--- config.mk ---
export PLATFORM = asap7
export DESIGN_NAME = mlp_seq_ctrl
export DESIGN_NICKNAME = d
export VERILOG_FILES = /design/src/rtl/mlp_pkg.sv /design/src/rtl/mlp_term_cnt.sv /design/src/rtl/mlp_seq_ctrl.sv
export SDC_FILE = /design/constraint.sdc
export NUM_CORES = 1
export LEC_CHECK = 0
export BUFFER_PORTS_ARGS = -buffer_cell BUFx4_ASAP7_75t_R
export CAP_MARGIN = 20
export CORE_MARGIN = 2
export CORE_UTILIZATION = 61
export CORNER = TC
export CTS_CLUSTER_SIZE = 25
export DETAILED_ROUTE_END_ITERATION = 12
export PLACE_DENSITY = 0.87
export SYNTH_ARGS = -nofsm -noshare
export SYNTH_HDL_FRONTEND = slang
export SYNTH_SLANG_ARGS = --single-unit
export TNS_END_PERCENT = 1
--- constraint.sdc ---
# times in ps, capacitances in fF
create_clock -name clk -period 940 [get_ports clk]
set_clock_uncertainty 5 [all_clocks]
set_input_delay 0 -clock clk [delete_from_list [all_inputs] [get_ports clk]]
set_output_delay 0 -clock clk [all_outputs]
set_load 0.5 [all_outputs]
--- src/rtl/mlp_pkg.sv ---
// rtl/mlp_pkg.sv - sizing functions and state encoding shared by the MLP sequencer
package mlp_pkg;

  typedef enum logic [2:0] {IDLE, L1, L2, DRAIN, DONE} state_t;

  function automatic int max2(input int a, input int b);
    return (a > b) ? a : b;
  endfunction

  function automatic int clog2_min1(input int v);
    return (v > 1) ? $clog2(v) : 1;
  endfunction

  function automatic int l2_base_f(input int input_num, input int neuron_num);
    return neuron_num * (input_num + 1);
  endfunction

  function automatic int depth_f(input int input_num, input int neuron_num, input int output_num);
    return l2_base_f(input_num, neuron_num) + output_num * (neuron_num + 1);
  endfunction

  function automatic int idx_w_f(input int input_num, input int neuron_num, input int output_num);
    return clog2_min1(max2(max2(input_num, neuron_num), output_num));
  endfunction

  // Term counter must reach fan-in itself (the bias slot), hence the +1.
  function automatic int term_w_f(input int input_num, input int neuron_num);
    return clog2_min1(max2(input_num, neuron_num) + 1);
  endfunction

endpackage

--- src/rtl/mlp_term_cnt.sv ---
// rtl/mlp_term_cnt.sv - nested term/neuron counter with programmable fan-in and neuron count
module mlp_term_cnt #(
  parameter int TERM_W = 4,
  parameter int IDX_W  = 3
) (
  input  logic              clk,
  input  logic              arstb,
  input  logic              clr,
  input  logic              adv,
  input  logic [TERM_W-1:0] fan_in,
  input  logic [IDX_W-1:0]  last_idx,
  output logic [TERM_W-1:0] term,
  output logic [IDX_W-1:0]  idx,
  output logic              first,
  output logic              last_term,
  output logic              last_all
);

  assign first     = (term == '0);
  assign last_term = (term == fan_in);
  assign last_all  = last_term && (idx == last_idx);

  // Wrapping on last_all leaves the counter at (0,0), ready for the next layer.
  always_ff @(posedge clk) begin
    if (!arstb || clr) begin
      term <= '0;
      idx  <= '0;
    end else if (adv) begin
      if (last_term) begin
        term <= '0;
        idx  <= last_all ? '0 : idx + 1'b1;
      end else begin
        term <= term + 1'b1;
      end
    end
  end

endmodule

--- src/rtl/mlp_seq_ctrl.sv ---
// rtl/mlp_seq_ctrl.sv - MLP inference sequencer and weight-memory port arbiter
module mlp_seq_ctrl
  import mlp_pkg::*;
#(
  parameter int   INPUT_NUM  = 5,
  parameter int   NEURON_NUM = 8,
  parameter int   OUTPUT_NUM = 4,
  localparam int  L2_BASE    = l2_base_f(INPUT_NUM, NEURON_NUM),
  localparam int  DEPTH      = depth_f(INPUT_NUM, NEURON_NUM, OUTPUT_NUM),
  localparam int  ADDR_W     = clog2_min1(DEPTH),
  localparam int  IDX_W      = idx_w_f(INPUT_NUM, NEURON_NUM, OUTPUT_NUM)
) (
  input  logic              clk,
  input  logic              arstb,
  input  logic              start,
  input  logic              wr_req,
  input  logic [ADDR_W-1:0] wr_addr,
  output logic              wr_ready,
  output logic              wr_err,
  output logic              mem_re,
  output logic              mem_we,
  output logic [ADDR_W-1:0] mem_addr,
  output logic              mac_en,
  output logic              mac_clr,
  output logic              src_sel,
  output logic [IDX_W-1:0]  src_idx,
  output logic              bias_term,
  output logic              res_we,
  output logic              res_layer,
  output logic [IDX_W-1:0]  res_idx,
  output logic              busy,
  output logic              done
);

  localparam int TERM_W = term_w_f(INPUT_NUM, NEURON_NUM);
  localparam logic [ADDR_W:0] DEPTH_V = (ADDR_W+1)'(DEPTH);

  state_t              state;
  logic                start_pend;
  logic                drain_cnt;
  logic                issuing;
  logic                in_l2;
  logic                wr_ok;
  logic [TERM_W-1:0]   fan_in;
  logic [IDX_W-1:0]    last_idx;
  logic [TERM_W-1:0]   term;
  logic [IDX_W-1:0]    nidx;
  logic                first;
  logic                last_term;
  logic                last_all;
  logic [ADDR_W-1:0]   issue_addr;
  logic                d1_last;
  logic                d1_layer;
  logic [IDX_W-1:0]    d1_idx;

  assign issuing  = (state == L1) || (state == L2);
  assign in_l2    = (state == L2);
  assign fan_in   = in_l2 ? TERM_W'(NEURON_NUM) : TERM_W'(INPUT_NUM);
  assign last_idx = in_l2 ? IDX_W'(OUTPUT_NUM - 1) : IDX_W'(NEURON_NUM - 1);

  mlp_term_cnt #(
    .TERM_W (TERM_W),
    .IDX_W  (IDX_W)
  ) u_term_cnt (
    .clk       (clk),
    .arstb     (arstb),
    .clr       (!issuing),
    .adv       (issuing),
    .fan_in    (fan_in),
    .last_idx  (last_idx),
    .term      (term),
    .idx       (nidx),
    .first     (first),
    .last_term (last_term),
    .last_all  (last_all)
  );

  assign issue_addr = in_l2
    ? ADDR_W'(L2_BASE) + ADDR_W'(nidx) * ADDR_W'(NEURON_NUM + 1) + ADDR_W'(term)
    : ADDR_W'(nidx) * ADDR_W'(INPUT_NUM + 1) + ADDR_W'(term);

  // The configuration writer owns the memory port only while idle.
  assign wr_ready = (state == IDLE) && arstb;
  assign wr_ok    = wr_req && wr_ready;
  assign mem_we   = wr_ok && ({1'b0, wr_addr} < DEPTH_V);
  assign mem_re   = issuing;
  assign mem_addr = (state == IDLE) ? wr_addr : issue_addr;
  assign busy     = issuing || (state == DRAIN);
  assign done     = (state == DONE);

  always_ff @(posedge clk) begin
    if (!arstb) begin
      state      <= IDLE;
      start_pend <= 1'b0;
      drain_cnt  <= 1'b0;
      wr_err     <= 1'b0;
      mac_en     <= 1'b0;
      mac_clr    <= 1'b0;
      src_sel    <= 1'b0;
      src_idx    <= '0;
      bias_term  <= 1'b0;
      d1_last    <= 1'b0;
      d1_layer   <= 1'b0;
      d1_idx     <= '0;
      res_we     <= 1'b0;
      res_layer  <= 1'b0;
      res_idx    <= '0;
    end else begin
      wr_err    <= wr_ok && !mem_we;

      // Stage 1 lines up with read data; stage 2 with the updated accumulator.
      mac_en    <= issuing;
      mac_clr   <= issuing && first;
      src_sel   <= in_l2;
      src_idx   <= term[IDX_W-1:0];
      bias_term <= issuing && last_term;
      d1_last   <= issuing && last_term;
      d1_layer  <= in_l2;
      d1_idx    <= nidx;
      res_we    <= d1_last;
      res_layer <= d1_layer;
      res_idx   <= d1_idx;

      case (state)
        IDLE: begin
          if (wr_req) begin
            if (start) start_pend <= 1'b1;
          end else if (start || start_pend) begin
            state      <= L1;
            start_pend <= 1'b0;
          end
        end
        L1: begin
          if (last_all) state <= L2;
        end
        L2: begin
          if (last_all) begin
            state     <= DRAIN;
            drain_cnt <= 1'b0;
          end
        end
        DRAIN: begin
          if (drain_cnt) state <= DONE;
          else drain_cnt <= 1'b1;
        end
        DONE: begin
          state <= IDLE;
        end
        default: begin
          state <= IDLE;
        end
      endcase
    end
  end

endmodule

==> results of run 1 <==
-- worst max-delay path by stage --
| stage | startpoint | slack [ps] | cells past startpoint | to |
|---|---|---|---|---|
| 6_report | u_term_cnt.term[1]$_SDFFE_PP0P_ | 475 | 9 | mem_addr[4] |
| 5_1_grt | u_term_cnt.term[1]$_SDFFE_PP0P_ | 455 | 9 | mem_addr[4] |
| 4_1_cts | u_term_cnt.term[1]$_SDFFE_PP0P_ | 475 | 9 | mem_addr[4] |
| 3_5_place_dp | u_term_cnt.idx[1]$_SDFFE_PP0P_ | 539 | 9 | mem_addr[4] |
| 3_3_place_gp | u_term_cnt.idx[1]$_SDFFE_PP0P_ | 547 | 9 | mem_addr[4] |
| 2_1_floorplan | u_term_cnt.idx[1]$_SDFFE_PP0P_ | 593 | 9 | mem_addr[4] |
-- logic make-up (layout without fill, tap and decap cells) --
group           Yosys count  in the layout  share of synthesized area [%]
simple gates             73             73                           25.8
buf+inv                  44             77                           9.88
flops                    28             28                           30.6
fa+ha+maj                 4              4                           3.06
compound gates           50             50                           19.8
xor+xnor                 18             18                           10.9
-- power by group through the flow --
stage | clock (W) | sequential (W) | combinational (W)
after floorplan | 0 | 0.0000424 | 0.0000273
after global placement | 0 | 0.0000436 | 0.0000396
after detailed placement | 0 | 0.0000437 | 0.0000396
after CTS | 0.0000155 | 0.0000420 | 0.0000405
after global routing | 0.0000162 | 0.0000422 | 0.0000423
final | 0.0000153 | 0.0000420 | 0.0000401
-- placed cells by master (no fill, tap or decap) --
cell / Yosys / routed
NAND2x2: 1 / 1
BUFx4: 0 / 35
AND5x2: 1 / 1
AO21x2: 1 / 1
XOR2x2: 6 / 6
AND2x4: 1 / 1
AND3x2: 1 / 1
XNOR2x1: 2 / 2
AND3x1: 10 / 10
AND5x1: 1 / 1
AOI21x1: 2 / 2
OA22x2: 1 / 1
BUFx4f: 0 / 1
OA211x2: 12 / 12
AOI22x1: 1 / 1
DFFHQNx1: 28 / 28
NAND2x1: 6 / 6
INVx1: 28 / 28
OR3x1: 4 / 4
FAx1: 4 / 4
XNOR2x2: 10 / 10
NOR3x1: 1 / 1
INVx3: 1 / 1
NOR2x1: 12 / 12
OA21x2: 7 / 7
OAI21x1: 5 / 5
AO32x1: 1 / 1
AO21x1: 18 / 18
OR2x2: 5 / 5
AND4x1: 2 / 2
BUFx2: 10 / 12
OR4x1: 2 / 2
AO22x1: 1 / 1
AND2x2: 26 / 26
OAI22x1: 1 / 1
-- through the flow --
step | hold WS [ps] | setup WS [ps] | power, W | instances | utilization (%)
2_1_floorplan | -3.15 | 593 | 0.0000697 | 217 | -
6_report | 13.9 | 475 | 0.0000973 | 296 | 77.1
3_5_place_dp | 25.2 | 539 | 0.0000833 | 283 | 74.6
5_1_grt | 15.1 | 455 | 0.000101 | 296 | 77.1
4_1_cts | 11.6 | 475 | 0.0000980 | 296 | 77.1
3_3_place_gp | 24.9 | 547 | 0.0000832 | 283 | 74.6
-- metal layers --
layer | global-route usage [%] | wire length [um]
M2 | 12.1 | 181
M3 | 11.1 | 247
M4 | 1.08 | 47
M5 | 2.15 | 20
M6 | 0 | 0
M7 | 0 | 0
-- state kept, by name, summed over array words and instances (netlist names) --
name	count
d1_idx	3
mac_clr	1
wr_err	1
res_idx	3
u_term_cnt.idx	3
state	3
res_we	1
res_layer	1
d1_last	1
drain_cnt	1
start_pend	1
d1_layer	1
src_idx	3
u_term_cnt.term	4
mac_en	1
-- worst max-delay path, stage by stage (launching register included) --
cell and delay (ps):
DFFHQNx1 103, NOR2x1 48, FAx1 50, OR3x1 37
OR4x1 38, OA211x2 40, XNOR2x1 22, AND2x2 20
OA22x2 25, BUFx4 25
-- cells in the mapped netlist (3+ instances only) --
| master | number | area share (%) |
|---|---|---|
| XNOR2x2 | 10 | 6.0 |
| DFFHQNx1 | 28 | 31 |
| NAND2x1 | 6 | 2.0 |
| AND3x1 | 10 | 3.3 |
| BUFx6f | 3 | 1.6 |
| OAI21x1 | 5 | 2.2 |
| OA211x2 | 12 | 5.2 |
| OR2x2 | 5 | 1.6 |
| OR3x1 | 4 | 1.3 |
| FAx1 | 4 | 3.1 |
| AND2x2 | 26 | 8.5 |
| XOR2x2 | 6 | 3.6 |
| AO21x1 | 18 | 5.9 |
| OA21x2 | 7 | 2.7 |
| INVx1 | 28 | 4.6 |
| NOR2x1 | 12 | 3.9 |
| BUFx2 | 10 | 2.7 |
-- layout make-up --
cell class	count	share of cell area, %
tap	46	4.29
sequential	28	26.1
timing repair buffer	44	13.5
multi-input combinational	145	50.9
inverter	29	4.15
clock buffer	4	1.07
-- timing repair --
action	CTS	global route
resized for setup	0	0
hold endpoints to repair	19	0
hold buffers	9	0
==> out/qor.txt, run 1 <==
Initial drt markers = 70
NetSw = 0.0000295 W
Clock network power share = 15.7%
RR Startpoint = state[1]$_SDFFE_PN0P_
YS warnings = 1
HP Start = wr_req
HPWL Detailed = 384 um
Sequential share of power = 43.1%
Number of CTS-inserted buffers = 3
First-pass GRT wire length = 803 um
Syn_nets = 232
Cell variety after synth = 35
Final Hold Fails = 0
Final setup fails = 0
Initial Utilization = 65.8%
Drt drc = 0
Chip width = 10.6 um
Hold depth = 5
DIE AREA = 113 sq um
Least-Margin Pin Slew = 158 ps
Flops & latches, synth = 28
Setup CP Type = reg -> out
Critical path startpoint category = flop
Register area = 8.16 sq um
Unrepaired setup endpoints after global routing = no
Combinational share of power = 41.2%
H-tree depth = 1
Seq/Total Area, Yosys = 30.6%
Worst-path clk slew = 45 ps
Slew Limit Fails = 0
Final ANT Viol Nets = 0
Outcome = finished, final reports clean
CTS tree = built
Fmax = 2.15 GHz
Drt wl/cell = 1.68 um
Final Cell Area = 31.3 sq um
Buffers on Ports = 35
RR Endpoint = state[0]$_SDFFE_PN0P_
Max Buffers Root-to-Sink = 2
Die height = 10.6 um
Multi-input gate area = 15.9 sq um
Nets = 266
Setup Total Neg Slack = 0 ps
Synthesized instance count = 217
Max-cap violations = 0
Pwr dens = 3110 mW/mm^2
Hold EP = wr_err$_SDFF_PN0_
Worst EP required = 935 ps
CP endpoint kind = output port
Placer Congestion = 0.511
Critical Path Fanout Max = 13
Max-Slew Margin vs Limit = 50.6%
Via/cell ratio = 6.29
R2R setup slack = 583 ps
Via Count = 1,863
FILL cells = 203
Worst-Skew Late Latency = 51 ps
Fin crit period = 465 ps
Cell Area, Placed = 30.3 sq um
Crit path DAT = 460 ps
Worst hold-check path type = in -> reg
Switching share of power = 30.3%
FFs w/ async S/R, synth = 0%
Overflow after GRT = 0
Final wirelength = 496 um
Clk sink count = 28
Cell depth of the worst flop-to-flop path = 6
Synthesis-to-finish area growth = 17.1%
Root Buffer = BUFx2
Final worst path period share = 49.5%
Post-CTS setup buffer count = 0
Share of cells above drive strength 1 = 48.4%
I/O Pins = 36
Pin count of the biggest net entering global routing = 19
Row count = 23
First-pass DRT Iterations = 3
Top FF cell, synth = DFFHQNx1
GRT Total Usage = 5.48%
Synthesized area = 26.7 sq um
Vias in the first global route = 1,718
ANT cells = 0
Core area = 40.6 sq um
Int Pwr = 0.0000678 W
Mapped Avg Cell Area = 0.123 sq um
Static Leak = 32.4 nW
VDD IR-drop max = 1.39 mV
(Power assumes the default switching activity.)
==> run 2: changes to the inputs <==
- CORE_UTILIZATION: 61 -> 57
- PLACE_DENSITY: 0.87 -> 0.82
- clock period: 940 -> 430 ps (I/O delays scaled with it)
==> run 2 against run 1 <==
  * Clock-buffer cell count down 1
  * Utilization down 3.7 points
  * Sequential share of layout area down 0.62 points
  * Hold slack worse by 4.3 ps
  * Sequential power up 110%
  * Sequential cell count unchanged
  * Wire length up 4.6%
  * Non-clock buffer count up 9
  * Global-route usage down 0.17 points
  * First-iteration DRC count unchanged
  * Die area up 4.3%
  * Critical path depth unchanged
  * Largest cell class unchanged
==> out/qor.txt, run 2 (synthesized netlist as in run 1, its figures left out) <==
Outcome = finished, final reports clean
Int Pwr = 0.000146 W
Final wirelength = 519 um
Finished Core Util = 73.4%
Worst EP required = 425 ps
GRT M3 Usage = 10.2%
First-pass GRT wire length = 839 um
HPWL Detailed = 406 um
Finished Layout Cells = 307
Routed length on M3 = 247 um
Chip width = 10.8 um
Setup Total Neg Slack = 0 ps
Initial Utilization = 61.1%
Max-Slew Margin vs Limit = 70.0%
Least-Margin Pin Slew = 95.9 ps
Cell depth of the worst flop-to-flop path = 6
I/O Pins = 36
Overflow after GRT = 0
Pwr dens = 6640 mW/mm^2
Drt drc = 0
CP endpoint kind = output port
Most Crowded Layer GR = M2
M2 global-route usage = 12.2%
Via/cell ratio = 6.24
Worst-Skew Late Latency = 54 ps
Vias in the first global route = 1,739
Hold depth = 5
Root Buffer = BUFx2
Drt wl/cell = 1.69 um
Worst-path clk slew = 51 ps
Critical path startpoint category = flop
Largest Register = u_term_cnt.term
Detail Route M4 WL = 50 um
Row count = 24
Sequential share of power = 42.1%
Die height = 10.8 um
Dpl cells = 292
Max-cap violations = 0
Synthesis-to-finish area growth = 20.1%
Most frequent cells in the layout = BUFx4, INVx1, DFFHQNx1
Crit path DAT = 411 ps
Switching share of power = 31.3%
R2R setup slack = 113 ps
Via Count = 1,915
Unrepaired setup endpoints after global routing = no
DIE AREA = 118 sq um
CP startpoint = u_term_cnt.term[1]$_SDFFE_PP0P_
Max Buffers Root-to-Sink = 2
Final ANT Viol Nets = 0
ANT cells = 0
Buffers on Ports = 35
Nets = 275
M2 wire length = 204 um
Static Leak = 34.2 nW
Delay-heaviest family, CP = simple AND/OR/NAND/NOR gates
Slew Limit Fails = 0
Final setup fails = 0
M4 Use GR = 1.46%
CP max stage cell = DFFHQNx2
Combinational share of power = 43.0%
Clock network power share = 14.9%
Critical Path Fanout Max = 4
Commonest non-fill, non-tap cell in the layout = BUFx4
Fmax = 2.40 GHz
Max reg flops = 4
CTS tree = built
Fin crit period = 416 ps
RR Startpoint = state[2]$_SDFFE_PN0P_
HP Start = wr_req
H-tree depth = 1
Share of cells above drive strength 1 = 50.6%
Hold EP = wr_err$_SDFF_PN0_
Clk sink count = 28
Worst hold-check path type = in -> reg
Core area = 43.7 sq um
Final Hold Fails = 0
Initial drt markers = 70
Number of CTS-inserted buffers = 3
Placer Congestion = 0.522
Critical Path, Cell by Cell = NOR2x1, FAx1, OR3x1, OR4x1, OA211x2, XNOR2x1, AND2x2, OA22x2, BUFx4
Setup CP Type = reg -> out
Largest stage delay, worst path = 77 ps
GRT Total Usage = 5.31%
Worst path depth = 9
Final worst path period share = 96.8%
CP bufs+invs = 1
VDD IR-drop max = 1.53 mV
First-pass DRT Iterations = 2
NetSw = 0.0000667 W
RR Endpoint = state[0]$_SDFFE_PN0P_
Pin count of the biggest net entering global routing = 17
==> run 2: changes by cell type in the layout (fill, tap and decap cells not counted), sizes merged <==
cell | before | now
INV | 29 | 30
BUF | 48 | 56
==> run 2: per-stage QoR <==
step                setup slack [ps]  area, sq um  total power (W)  hold WS [ps]
finish                          14.0         32.1         0.000213          9.60
CTS                           0.0198         31.9         0.000213          9.42
detailed placement              65.2         31.0         0.000183          24.7
global placement                72.2         31.0         0.000183          24.7
floorplan                       82.8         26.7         0.000152         -3.15
global route                    1.56         32.1         0.000220          8.21
==> run 2: layout make-up <==
type | count | area (sq um)
clock buffer | 3 | 0.219
sequential | 28 | 8.18
timing repair buffer | 53 | 5.02
clock inverter | 1 | 0.0729
fill | 230 | 11.6
multi-input combinational | 145 | 15.9
tap | 48 | 1.40
inverter | 29 | 1.30
==> run 2: worst max path at each step <==
stage	to
floorplan	mem_addr[4]
global placement	mem_addr[4]
finish	mem_addr[4]
global route	mem_addr[4]
detailed placement	mem_addr[4]
CTS	mem_addr[4]
==> run 2: routing by layer <==
layer / part of all wire (%) / vias to the layer above
M2: 39 / 1018
M7: 0 / -
M1: - / 776
M5: 3.3 / 0
M6: 0 / 0
M3: 48 / 106
M4: 9.6 / 15
==> run 2: power by group through the flow <==
stage,Combinational (W),Sequential [W],Clock (W)
2_1_floorplan,0.0000596,0.0000926,0
3_3_place_gp,0.0000899,0.0000932,0
3_5_place_dp,0.0000901,0.0000932,0
4_1_cts,0.0000919,0.0000896,0.0000317
5_1_grt,0.0000963,0.0000899,0.0000337
6_report,0.0000916,0.0000896,0.0000318
==> run 2: what timing repair did <==
item / CTS / global route
endpoints found under the hold margin: 19 / 0
setup buffers: 0 / 2
hold buffers: 9 / 0
setup endpoints to repair: 0 / 2
resized for setup: 0 / 1
==> run 2: worst reg2reg max path, stage delays in order (launching register included) <==
cell	delay, ps
DFFHQNx1	96
AND2x4	45
AND5x2	49
OA211x2	36
AND3x2	36
OA211x2	28
AO21x2	16
==> run 3: changes to the inputs <==
- ABC_AREA: unset -> 1
- GPL_TIMING_DRIVEN: unset -> 1
- RECOVER_POWER: unset -> 100
==> run 3 against run 2 <==
  * Wire length is 6.2% lower
  * Largest cell class unchanged
  * Clock-buffer cell count stayed put
  * Cell count is 2.3% higher
==> out/qor.txt, run 3 <==
CTS tree = built
Initial drt markers = 20
Post-Place Worst Slack = 85.4 ps
H-tree depth = 1
R2R setup slack = 99 ps
Root Buffer = BUFx2
Crit path DAT = 405 ps
First-pass GRT wire length = 812 um
Die height = 10.9 um
Buffers on Ports = 35
Via/cell ratio = 6.04
Number of CTS-inserted buffers = 3
Final Hold Fails = 0
Cell variety after synth = 30
Via Count = 1,896
Fin crit period = 410 ps
Worst EP required = 425 ps
Synthesized area = 27.2 sq um
Worst setup slack after layout = 20.1 ps
Share of cells above drive strength 1 = 33.1%
Setup CP Type = reg -> out
Worst hold-check path type = in -> reg
Post-synth top area share = 30.0%
Max-cap violations = 0
Row count = 24
Critical Path Fanout Max = 12
Top FF cell, synth = DFFHQNx1
Cell accounting for the most synthesized area = DFFHQNx1
DIE AREA = 119 sq um
Flops & latches, synth = 28
Outcome = finished, final reports clean
I/O Pins = 36
Most instantiated cells after synthesis = INVx1, NOR2x1, DFFHQNx1
Final setup fails = 0
Max reg flops = 4
Seq/Total Area, Yosys = 30.0%
Overflow after GRT = 0
Setup Total Neg Slack = 0 ps
Count leader, synth = INVx1
Hold depth = 5
Placer Congestion = 0.528
Pwr dens = 4960 mW/mm^2
Worst-path clk slew = 45 ps
FFs w/ async S/R, synth = 0%
First-pass DRT Iterations = 2
Clk sink count = 28
HPWL Detailed = 397 um
Drt wl/cell = 1.55 um
ANT cells = 0
Least-Margin Pin Slew = 167 ps
Post-CTS setup buffer count = 0
Nets = 283
GRT Total Usage = 5.13%
Chip width = 10.9 um
Final wirelength = 487 um
Commonest non-fill, non-tap cell in the layout = INVx1
Mapped Avg Cell Area = 0.119 sq um
Drt drc = 0
Largest Register = u_term_cnt.term
Final ANT Viol Nets = 0
Cell depth of the worst flop-to-flop path = 7
HP Start = arstb
Vias in the first global route = 1,728
Top cells by area, synth = DFFHQNx1, NOR2x1, OAI21x1, NAND2x1, XOR2x2
Hold WS = 13.4 ps
Hold EP = state[1]$_SDFFE_PN0P_
Max-Slew Margin vs Limit = 48.0%
Final worst path period share = 95.3%
Initial Utilization = 61.7%
Dpl cells = 301
Worst-Skew Late Latency = 52 ps
CP endpoint kind = output port
Unrepaired setup endpoints after global routing = no
RR Endpoint = state[2]$_SDFFE_PN0P_
Core area = 44.1 sq um
Fmax = 2.44 GHz
Max Buffers Root-to-Sink = 2
Synthesis-to-finish area growth = 17.7%
Most frequent cells in the layout = INVx1, BUFx4, NOR2x1
Syn_nets = 243
Critical path startpoint category = flop
RR Startpoint = state[0]$_SDFFE_PN0P_
Finished Layout Cells = 314
Slew Limit Fails = 0
Static Leak = 31.0 nW
VDD IR-drop max = 1.41 mV
Pin count of the biggest net entering global routing = 16
Finished Core Util = 72.6%
YS warnings = 1
Synthesized instance count = 228
-- run 3: final cells by class --
class	count	area, sq um
Tap cell	48	1.40
Multi-Input combinational cell	146	15.8
Inverter	42	1.97
Sequential cell	28	8.16
Timing Repair Buffer	47	4.46
Fill cell	266	12.1
Clock buffer	3	0.219
-- run 3: worst max-delay path by stage --
stage | from | to | cells after the start
floorplan | u_term_cnt.idx[1]$_SDFFE_PP0P_ | mem_addr[4] | 7
global placement | u_term_cnt.idx[1]$_SDFFE_PP0P_ | mem_addr[4] | 9
detailed placement | u_term_cnt.idx[1]$_SDFFE_PP0P_ | mem_addr[4] | 9
CTS | u_term_cnt.idx[1]$_SDFFE_PP0P_ | mem_addr[4] | 9
global route | u_term_cnt.idx[1]$_SDFFE_PP0P_ | mem_addr[4] | 9
finish | u_term_cnt.idx[1]$_SDFFE_PP0P_ | mem_addr[4] | 9
-- run 3: per-stage QoR --
step           instance area (sq um)  total power (W)
2_1_floorplan                   27.2         0.000119
3_3_place_gp                    31.2         0.000133
3_5_place_dp                    31.2         0.000134
4_1_cts                         32.2         0.000161
5_1_grt                         32.0         0.000163
6_report                        32.0         0.000159
-- run 3: repair_timing --
| item | 4_1_cts | 5_1_grt |
|---|---|---|
| hold endpoints to repair | 4 | 0 |
| hold buffers | 10 | 0 |
| resized for setup | 0 | 0 |
-- run 3: where the power goes --
| group | switching, W | internal (W) |
|---|---|---|
| logic | 0.0000236 | 0.0000238 |
| registers | 0.00000247 | 0.0000801 |
| clock network | 0.0000216 | 0.00000735 |
-- run 3: logic make-up after synthesis --
logic type	Yosys count	synth area share, %
xor+xnor	14	8.26
simple gates	77	26.4
fa+ha+maj	4	3.00
flops	28	30.0
compound gates	51	20.9
buf+inv	54	11.4
-- run 3: per-layer routing --
layer | track usage, % | wire [um] | up-vias
M7 | 0 | 0 | -
M6 | 0 | 0 | 0
M5 | 1.33 | 15 | 0
M4 | 1.76 | 32 | 26
M3 | 10.7 | 248 | 89
M2 | 10.9 | 191 | 1009
M1 | - | - | 772
-- run 3: worst max-delay path, stage by stage, from the launching register on --
cell	delay (ps)
DFFHQNx1	111
NOR2x1	43
INVx1	27
XOR2x2	33
INVx1	15
FAx1	23
XOR2x2	42
OA21x2	22
AOI21x1	10
BUFx4	26
